$ cat src/rtl/mem_port_arbiter_pkg.sv
// Shared definitions for the unified memory port arbiter: widths, size codes,
// FSM states and the memory command payload.
package mem_port_arbiter_pkg;

    localparam int unsigned AW  = 32;
    localparam int unsigned DW  = 32;
    localparam int unsigned BEW = 4;

    localparam int unsigned MAX_D_STREAK_DEF = 4;
    localparam int unsigned TIMEOUT_DEF      = 16;

    // Access size codes (funct3[1:0]); 2'b11 is illegal and reported as misaligned
    localparam logic [1:0] SZ_B = 2'b00;
    localparam logic [1:0] SZ_H = 2'b01;
    localparam logic [1:0] SZ_W = 2'b10;

    typedef enum logic [1:0] {
        ST_IDLE    = 2'd0,
        ST_BUSY_IF = 2'd1,
        ST_BUSY_D  = 2'd2,
        ST_ACK     = 2'd3
    } state_t;

    typedef struct packed {
        logic           we;
        logic [BEW-1:0] be;
        logic [AW-1:0]  addr;
        logic [DW-1:0]  wdata;
    } mem_cmd_t;

    // Memory is word addressed: clear the byte offset
    function automatic logic [AW-1:0] word_addr(input logic [AW-1:0] a);
        return {a[AW-1:2], 2'b00};
    endfunction

endpackage

$ cat src/rtl/mem_port_arbiter_be_gen.sv
// Store lane steering: byte enables, replicated lane data and misalignment flag.
module mem_port_arbiter_be_gen
    import mem_port_arbiter_pkg::*;
(
    input  logic [1:0]     size,
    input  logic [1:0]     addr_lo,
    input  logic [DW-1:0]  wdata,
    output logic [BEW-1:0] be_c,
    output logic [DW-1:0]  lane_data_c,
    output logic           misalign_c
);

    // Decode size and low address bits into lane enables and replicated data
    always_comb begin
        be_c        = '0;
        lane_data_c = wdata;
        misalign_c  = 1'b0;
        case (size)
            SZ_B: begin
                be_c        = 4'b0001 << addr_lo;
                lane_data_c = {4{wdata[7:0]}};
            end
            SZ_H: begin
                be_c        = 4'b0011 << {addr_lo[1], 1'b0};
                lane_data_c = {2{wdata[15:0]}};
                misalign_c  = addr_lo[0];
            end
            SZ_W: begin
                be_c        = 4'b1111;
                misalign_c  = (addr_lo != 2'b00);
            end
            default: begin
                misalign_c  = 1'b1;
            end
        endcase
    end

endmodule

$ cat src/rtl/mem_port_arbiter.sv
// Arbitrates the single unified memory port between instruction fetch and the
// load/store unit: one transaction at a time, D priority with a bounded streak,
// misalignment rejection and a hung-memory timeout.
module mem_port_arbiter
    import mem_port_arbiter_pkg::*;
#(
    parameter int unsigned MAX_D_STREAK = MAX_D_STREAK_DEF,
    parameter int unsigned TIMEOUT      = TIMEOUT_DEF
) (
    input  logic           clk,
    input  logic           rst,
    input  logic           if_req,
    input  logic [AW-1:0]  if_addr,
    output logic           if_ack,
    output logic [DW-1:0]  if_rdata,
    output logic           if_err,
    input  logic           d_req,
    input  logic           d_we,
    input  logic [1:0]     d_size,
    input  logic [AW-1:0]  d_addr,
    input  logic [DW-1:0]  d_wdata,
    output logic           d_ack,
    output logic [DW-1:0]  d_rdata,
    output logic           d_err,
    output logic           m_req,
    output logic           m_we,
    output logic [BEW-1:0] m_be,
    output logic [AW-1:0]  m_addr,
    output logic [DW-1:0]  m_wdata,
    input  logic [DW-1:0]  m_rdata,
    input  logic           m_ready
);

    localparam int unsigned SW = $clog2(MAX_D_STREAK + 1);
    localparam int unsigned TW = (TIMEOUT > 2) ? $clog2(TIMEOUT) : 1;

    state_t         state_q, state_d;
    mem_cmd_t       cmd_q, cmd_d;
    logic [SW-1:0]  streak_q, streak_d;
    logic [TW-1:0]  tmo_q, tmo_d;
    logic           m_req_d;
    logic           if_ack_d, if_err_d, d_ack_d, d_err_d;
    logic [DW-1:0]  if_rdata_d, d_rdata_d;

    logic           if_req_m, d_req_m, grant_d;
    logic [BEW-1:0] be_c;
    logic [DW-1:0]  lane_c;
    logic           misalign_c;

    mem_port_arbiter_be_gen u_be_gen (
        .size        (d_size),
        .addr_lo     (d_addr[1:0]),
        .wdata       (d_wdata),
        .be_c        (be_c),
        .lane_data_c (lane_c),
        .misalign_c  (misalign_c)
    );

    // A requester is ignored in the cycle its own ack is visible
    assign if_req_m = if_req & ~if_ack;
    assign d_req_m  = d_req & ~d_ack;
    assign grant_d  = d_req_m & (~if_req_m | (streak_q != SW'(MAX_D_STREAK)));

    assign m_we    = cmd_q.we;
    assign m_be    = cmd_q.be;
    assign m_addr  = cmd_q.addr;
    assign m_wdata = cmd_q.wdata;

    // Next-state, next-output and counter update logic
    always_comb begin
        state_d    = state_q;
        cmd_d      = cmd_q;
        streak_d   = streak_q;
        tmo_d      = tmo_q;
        m_req_d    = 1'b0;
        if_ack_d   = 1'b0;
        if_err_d   = 1'b0;
        d_ack_d    = 1'b0;
        d_err_d    = 1'b0;
        if_rdata_d = if_rdata;
        d_rdata_d  = d_rdata;

        case (state_q)
            ST_IDLE: begin
                tmo_d = '0;
                if (grant_d) begin
                    // Streak only grows while fetch is actually being held off
                    streak_d = if_req_m ? SW'(streak_q + SW'(1)) : '0;
                    if (misalign_c) begin
                        d_ack_d = 1'b1;
                        d_err_d = 1'b1;
                        state_d = ST_ACK;
                    end else begin
                        cmd_d.we    = d_we;
                        cmd_d.be    = d_we ? be_c : 4'b1111;
                        cmd_d.addr  = word_addr(d_addr);
                        cmd_d.wdata = d_we ? lane_c : '0;
                        m_req_d     = 1'b1;
                        state_d     = ST_BUSY_D;
                    end
                end else if (if_req_m) begin
                    streak_d    = '0;
                    cmd_d.we    = 1'b0;
                    cmd_d.be    = 4'b1111;
                    cmd_d.addr  = word_addr(if_addr);
                    cmd_d.wdata = '0;
                    m_req_d     = 1'b1;
                    state_d     = ST_BUSY_IF;
                end
            end

            ST_BUSY_IF, ST_BUSY_D: begin
                // m_ready takes precedence over a simultaneous timeout
                if (m_ready) begin
                    state_d = ST_ACK;
                    if (state_q == ST_BUSY_IF) begin
                        if_ack_d   = 1'b1;
                        if_rdata_d = m_rdata;
                    end else begin
                        d_ack_d    = 1'b1;
                        d_rdata_d  = m_rdata;
                    end
                end else if (tmo_q == TW'(TIMEOUT - 1)) begin
                    state_d = ST_ACK;
                    if (state_q == ST_BUSY_IF) begin
                        if_ack_d = 1'b1;
                        if_err_d = 1'b1;
                    end else begin
                        d_ack_d  = 1'b1;
                        d_err_d  = 1'b1;
                    end
                end else begin
                    m_req_d = 1'b1;
                    tmo_d   = TW'(tmo_q + TW'(1));
                end
            end

            ST_ACK: begin
                state_d = ST_IDLE;
            end

            default: begin
                state_d = ST_IDLE;
            end
        endcase
    end

    // State and registered outputs
    always_ff @(posedge clk) begin
        if (rst) begin
            state_q  <= ST_IDLE;
            cmd_q    <= '0;
            streak_q <= '0;
            tmo_q    <= '0;
            m_req    <= 1'b0;
            if_ack   <= 1'b0;
            if_err   <= 1'b0;
            d_ack    <= 1'b0;
            d_err    <= 1'b0;
            if_rdata <= '0;
            d_rdata  <= '0;
        end else begin
            state_q  <= state_d;
            cmd_q    <= cmd_d;
            streak_q <= streak_d;
            tmo_q    <= tmo_d;
            m_req    <= m_req_d;
            if_ack   <= if_ack_d;
            if_err   <= if_err_d;
            d_ack    <= d_ack_d;
            d_err    <= d_err_d;
            if_rdata <= if_rdata_d;
            d_rdata  <= d_rdata_d;
        end
    end

endmodule
$ cat config.mk
export PLATFORM = ihp-sg13g2
export DESIGN_NAME = mem_port_arbiter
export DESIGN_NICKNAME = d
export VERILOG_FILES = /design/src/rtl/mem_port_arbiter_pkg.sv /design/src/rtl/mem_port_arbiter_be_gen.sv /design/src/rtl/mem_port_arbiter.sv
export SDC_FILE = /design/constraint.sdc
export NUM_CORES = 1
export LEC_CHECK = 0
export BUFFER_PORTS_ARGS = -buffer_cell sg13g2_buf_1
export CORE_UTILIZATION = 28
export CTS_BUF_LIST = sg13g2_buf_4
export DETAILED_ROUTE_END_ITERATION = 10
export GPL_ROUTABILITY_DRIVEN = 0
export GPL_TIMING_DRIVEN = 0
export PLACE_DENSITY_LB_ADDON = 0.2
export SYNTH_ARGS = -nofsm -noshare
export SYNTH_HDL_FRONTEND = slang
export SYNTH_SLANG_ARGS = --single-unit
$ cat constraint.sdc
create_clock -name clk -period 1.2 [get_ports clk]
set_input_delay 0.06 -clock clk [delete_from_list [all_inputs] [get_ports clk]]
set_output_delay 0.06 -clock clk [all_outputs]
set_load 0.05 [all_outputs]
======== After elaboration in Yosys (flattened, before gate mapping) ========
Index checks and enable logic that the tools add are counted.
storage, ports and cells
  register bits after elaboration ......... 147
  bits of input ports ..................... 136
  output and inout bits ................... 138
  word-level logic and storage cells ...... 90
cells by class
  add/sub/neg operators ................... 2
  equal/unequal tests ..................... 12
  shift operators ......................... 2
  muxes and demuxes ....................... 37
  bitwise gates (word level) .............. 9
  reduce and logical (&&, ||, !) cells .... 14
operator list
  operator               count
  $mux W69               3
  $pmux W32 S2           1
  $mux W32               1
  $mux W1                15
  $mux W4                3
  $pmux W4 S3            1
  $reduce_and A3 Y1      4
  $mux W3                3
  $ne A3 B3 Y1 const B   3
  $mux W2                4
  $pmux W4 S2            1
  $eq A2 B2 Y1 const B   3
  $ne A2 B2 Y1 const B   3
  $pmux W1 S2            3
  $pmux W2 S3            1
  $reduce_bool A2 Y1     3
  $not A1 Y1             5
  $add A4 B1 Y4 const B  1
  $eq A2 B1 Y1 const B   2
  $eq A4 B4 Y1 const B   1
  $logic_not A2 Y1       2
  $reduce_and A2 Y1      2
  $reduce_or A2 Y1       2
  $shl A1 B2 Y4 const A  1
  6 further kinds        8

======== Longest topological paths before layout ========
  depth in word-level cells ............... 7
  gate-level depth with buffers ........... 10
  gate-level depth less buffers ........... 5

======== Cells and area by module ========
A second synthesis with hierarchy kept.
second synthesis, totals
  cells, all modules ...................... 800
  area, all modules ....................... 13383.0 um2
modules (own cells, without submodules)
  module                   instances  cells an instance  area each (um2)  seq. area each (um2)
  mem_port_arbiter         1          722                12535.7          7103.4
  mem_port_arbiter_be_gen  1          78                 847.3            0.0

======== Least setup slack after synthesis ========
No wires, ideal clock.
  path type ............................... register to register
  start ................................... register if_ack
  end ..................................... register cmd_q, in the netlist m_wdata[19]
  library setup time ...................... 128 ps
  arrival time ............................ 1121 ps
  required time ........................... 1072 ps
  path slack .............................. -49 ps
  cell stages (with the launch flop) ...... 8
  path buffers ............................ 2
  clock period less this slack ............ 1249 ps
  path through ............................ dfrbpq_1 > nand2b_1 > or3_1 > nand4_1 > or2_1 > buf_8 > buf_16 > o21ai_1
on the way
  cells in the longest elaborated chain, start to end .. 7
  elaborated cells between the ends (all ways) .. 9
  classes of those cells .................. eq/ne (1); mux (1); bitwise (5); reduce/logical (2)
RTL lines
  what                                                                 RTL line                 source
  start, declared                                                      mem_port_arbiter.sv:14   output logic if_ack,
  start signal, assigned                                               mem_port_arbiter.sv:168  if_ack <= if_ack_d;
  $not A1 Y1 (*)                                                       mem_port_arbiter.sv:60   assign if_req_m = if_req & ~if_ack;
  $and A1 B1 Y1 (*)                                                    mem_port_arbiter.sv:60
  $not A1 Y1                                                           mem_port_arbiter.sv:62   assign grant_d = d_req_m & (~if_req_m | (streak_q != SW'(MAX_D_STREAK)));
  $or A1 B1 Y1                                                         mem_port_arbiter.sv:62
  $and A1 B1 Y1                                                        mem_port_arbiter.sv:62
  $ne A2 B2 Y1 (no line) / $reduce_bool A2 Y1 (equally long branches)  n/a
  $reduce_and A3 Y1 (no line)                                          n/a
  end signal, assigned                                                 mem_port_arbiter.sv:164  cmd_q <= cmd_d;
  end, declared                                                        mem_port_arbiter.sv:38   mem_cmd_t cmd_q, cmd_d;
Mark *: on every way between the ends. The rest lies on a longest branch, timed or not.
A chain may end at the register's enable or synchronous reset.

======== Worst setup path in the final report ========
  start ................................... register state_q[1]
  end ..................................... register cmd_q, in the netlist m_addr[27]
on the way
  cells in the longest elaborated chain, start to end .. 2
RTL lines
  what                         RTL line                 source
  start, declared              mem_port_arbiter.sv:37   state_t state_q, state_d;
  start signal, assigned       mem_port_arbiter.sv:163  state_q <= state_d;
  $logic_not A2 Y1             mem_port_arbiter.sv:83   case (state_q)
  $reduce_and A3 Y1 (no line)  n/a
No other way between the ends.

==> results.toml <==
[run_status]
status = "finished, violations left"
violations = "max-fanout violations, negative setup slack"

[place]
dp_slack_ps = -607
placed_area_um2 = 16000
place.detailed.hpwl_um = 28800
io_buffers = 265

[cells_and_area]
drive_gt1_share_pct = 10.6
nets = 1590
design_area_um2 = 20400
layout_common_cells = "buf_1, nand2_1, dlygate4sd3_1"
layout_commonest_cell = "buf_1"
num_antenna_cells = 0
area_growth_pct = 61.9
fillers = 2658
post-route-util_pct = 46.3

[critical_path]
critPathCaptureType = "flop"
cp.required_ps = 1440
rr_worst_depth = 10
critPathBufInv = 6
path_max_fanout = 8
r2r_slack_ps = -100
crit_chain = "buf_8, or2_2, nor2_2, a22oi_1, buf_4, buf_16, buf_16, buf_16, buf_16, a221oi_1"
crit_slowest_cell = "dfrbpq_2"
critPathArrivalTime_ps = 1540
r2r-start = "state_q[1]"
startpoint_type = "flop"
crit_family = "buffers and inverters"
slowest_delay_ps = 200
crit_path_frequent_cell = "buf_16"
reg2reg_to = "m_addr[27]"
critPathKind = "reg2reg"

[grt]
grt_remaining_overflow = 0
grtUsageTotal_pct = 8.29
grt_first_pass_wirelength_um = 57800
antenna_found_initial = 0
grt_max_degree = 17
grt_pass1_vias = 7934

[sta]
skew_ps = 11.2
rsz0062_at_grt = "true"
tightest_slew_ps = 299
report.final.slew_viol_count = 0
fanout_violations = 1
hold_violations = 0
max_freq_mhz = 767
relSlewSlack_pct = 88.1
finalSetupViolCount = 75
fin_crit_sh_pct = 109
worst_hold_slack_ps = 38.7
setup_ws_ps = -103
period_needed_ps = 1300

[routing]
wl_metal3_um = 18000
via_count = 7529
wl_metal4_um = 777
routedWlPerCell_um = 26.4
wl_metal2_um = 19900
wl_um = 38700
first_iter_violations = 332
drc = 0
detail_route.first_pass.iterations = 4
viasPerCell = 5.13
ant_nets = 0

[die]
die_y_um = 247
n_tap_cell = 0
rows = 55
pin_count = 274
start_util_pct = 28.6
dieArea_um2 = 61100
die_w_um = 247
core_um2 = 44000

[worst_hold_path]
min_to = "m_be[1]"
hold_class = "in2reg"
min_from = "d_size[0]"
hold_depth = 4

[synth]
synth_cell_type_count = 35
synth_seq_area_share_pct = 56.4
ys_ff_latch = 145
yosys_most_used_dff = "dfrbpq_1"
ys.warnings.count = 1
synthCells = 759
synth_compound_area_share_pct = 17.6
syn_area_um2 = 12600
muxShareOfSynthArea_pct = 0.144
synth_comb_area_leader = "compound AO/OA/AOI/OAI gates"
avgSynthCellArea_um2 = 16.6
synthSimpleGateAreaFrac_pct = 17.3
synth_xor_area_share_pct = 0

[pwr]
power_density_nw_per_um2 = 638
peakVddDrop_uv = 22000
leakagePower_nw = 1610

[clocking]
root_buffer = "buf_4"
clkSinkCount = 145
cts_max_level = 5
tritoncts = "built"
path_clk_slew_ps = 40
clock_latency_ps = 390
cts-buffers-inserted = 49
cts_buffer_depth = 3

[run]
maxCapViolCount = 0
worst max path at each step:
| stage | start | endpoint | slack, ps | depth (start not counted) |
|---|---|---|---|---|
| after floorplan | d_ack | m_addr[17] | 30 | 8 |
| after global placement | if_ack | m_wdata[14] | -160 | 7 |
| after detailed placement | state_q[1] | m_addr[24] | -610 | 12 |
| after CTS | if_ack | m_addr[27] | -100 | 10 |
| after global routing | state_q[1] | m_addr[3] | -170 | 10 |
| final | state_q[1] | m_addr[27] | -100 | 10 |
where the power goes:
| group | internal [W] | total, W | switching [W] |
|---|---|---|---|
| registers | 0.00703 | 0.00716 | 0.000126 |
| clock network | 0.00153 | 0.00290 | 0.00137 |
| logic | 0.00132 | 0.00295 | 0.00163 |
| total | 0.00988 | 0.0130 | 0.00313 |
repair_timing:
item / in CTS / in global routing
hold endpoints to repair: 134 / 4
gates resized for setup: 99 / 37
pin swaps: 44 / 28
endpoints found under the setup margin: 126 / 116
cloned: 0 / 0
setup buffers: 24 / 14
hold buffers: 146 / 1
cells in the mapped netlist (2+ instances only):
master	count	area share, %
dfrbpq_1	145	56
a221oi_1	37	4.3
nor2_1	15	0.86
nand2_1	214	12
buf_16	4	1.4
buf_4	3	0.35
nor4_1	2	0.17
o21ai_1	37	2.7
nand4_1	2	0.17
buf_1	40	2.3
nor3_2	2	0.26
a21oi_1	141	10
nor3_1	7	0.50
a22oi_1	2	0.17
buf_8	9	1.7
buf_2	10	0.72
or2_1	4	0.29
nor2_2	2	0.17
nand2b_1	4	0.29
nor2b_1	11	0.79
and2_1	4	0.29
a21o_1	2	0.20
and3_1	2	0.20
nand3_1	3	0.22
inv_1	44	1.9
nand3b_1	4	0.40
stage by stage:
step	std cells	total power [W]	setup TNS, ps
CTS	1454	0.0129	-4240
finish	1467	0.0130	-2780
global placement	1169	0.00924	-6140
detailed placement	1223	0.00934	-42610
global route	1467	0.0136	-10410
floorplan	904	0.00863	0
metal layers:
metal	GRT usage (%)	vias up	part of all wire, %
Metal3	13.8	159	47
Metal4	0.149	0	2.0
Metal5	0	-	0
Metal1	-	3920	-
Metal2	19.8	3450	51
layout make-up:
class	instances	area, um2	area share [%]
Sequential cell	145	7110	34.9
Multi-Input combinational cell	501	4510	22.1
Clock buffer	49	711	3.49
Clock inverter	15	81.6	0.400
Inverter	45	247	1.21
Buffer	61	911	4.47
Tie cell	147	1070	5.23
Timing Repair Buffer	504	5750	28.2
logic make-up after synthesis:
kind of cell,after synthesis
compound gates,220
mux,1
other cells,2
simple gates,280
flops,145
buf+inv,111
sequential cells by signal, indices dropped and copies added, names as in the netlist:
name and count:
m_be 4, d_err 1, m_we 1, m_req 1
tmo_q 4, streak_q 3, d_ack 1, if_rdata 32
m_addr 30, if_ack 1, d_rdata 32, if_err 1
m_wdata 32, state_q 2
worst register-to-register path, delay by kind of cell (launching register included):
family / cells / stage delay [ps]
compound gates: 2 / 230
buf+inv: 6 / 490
flops: 1 / 200
simple gates: 2 / 230
Power figures use the tool's default switching activity.
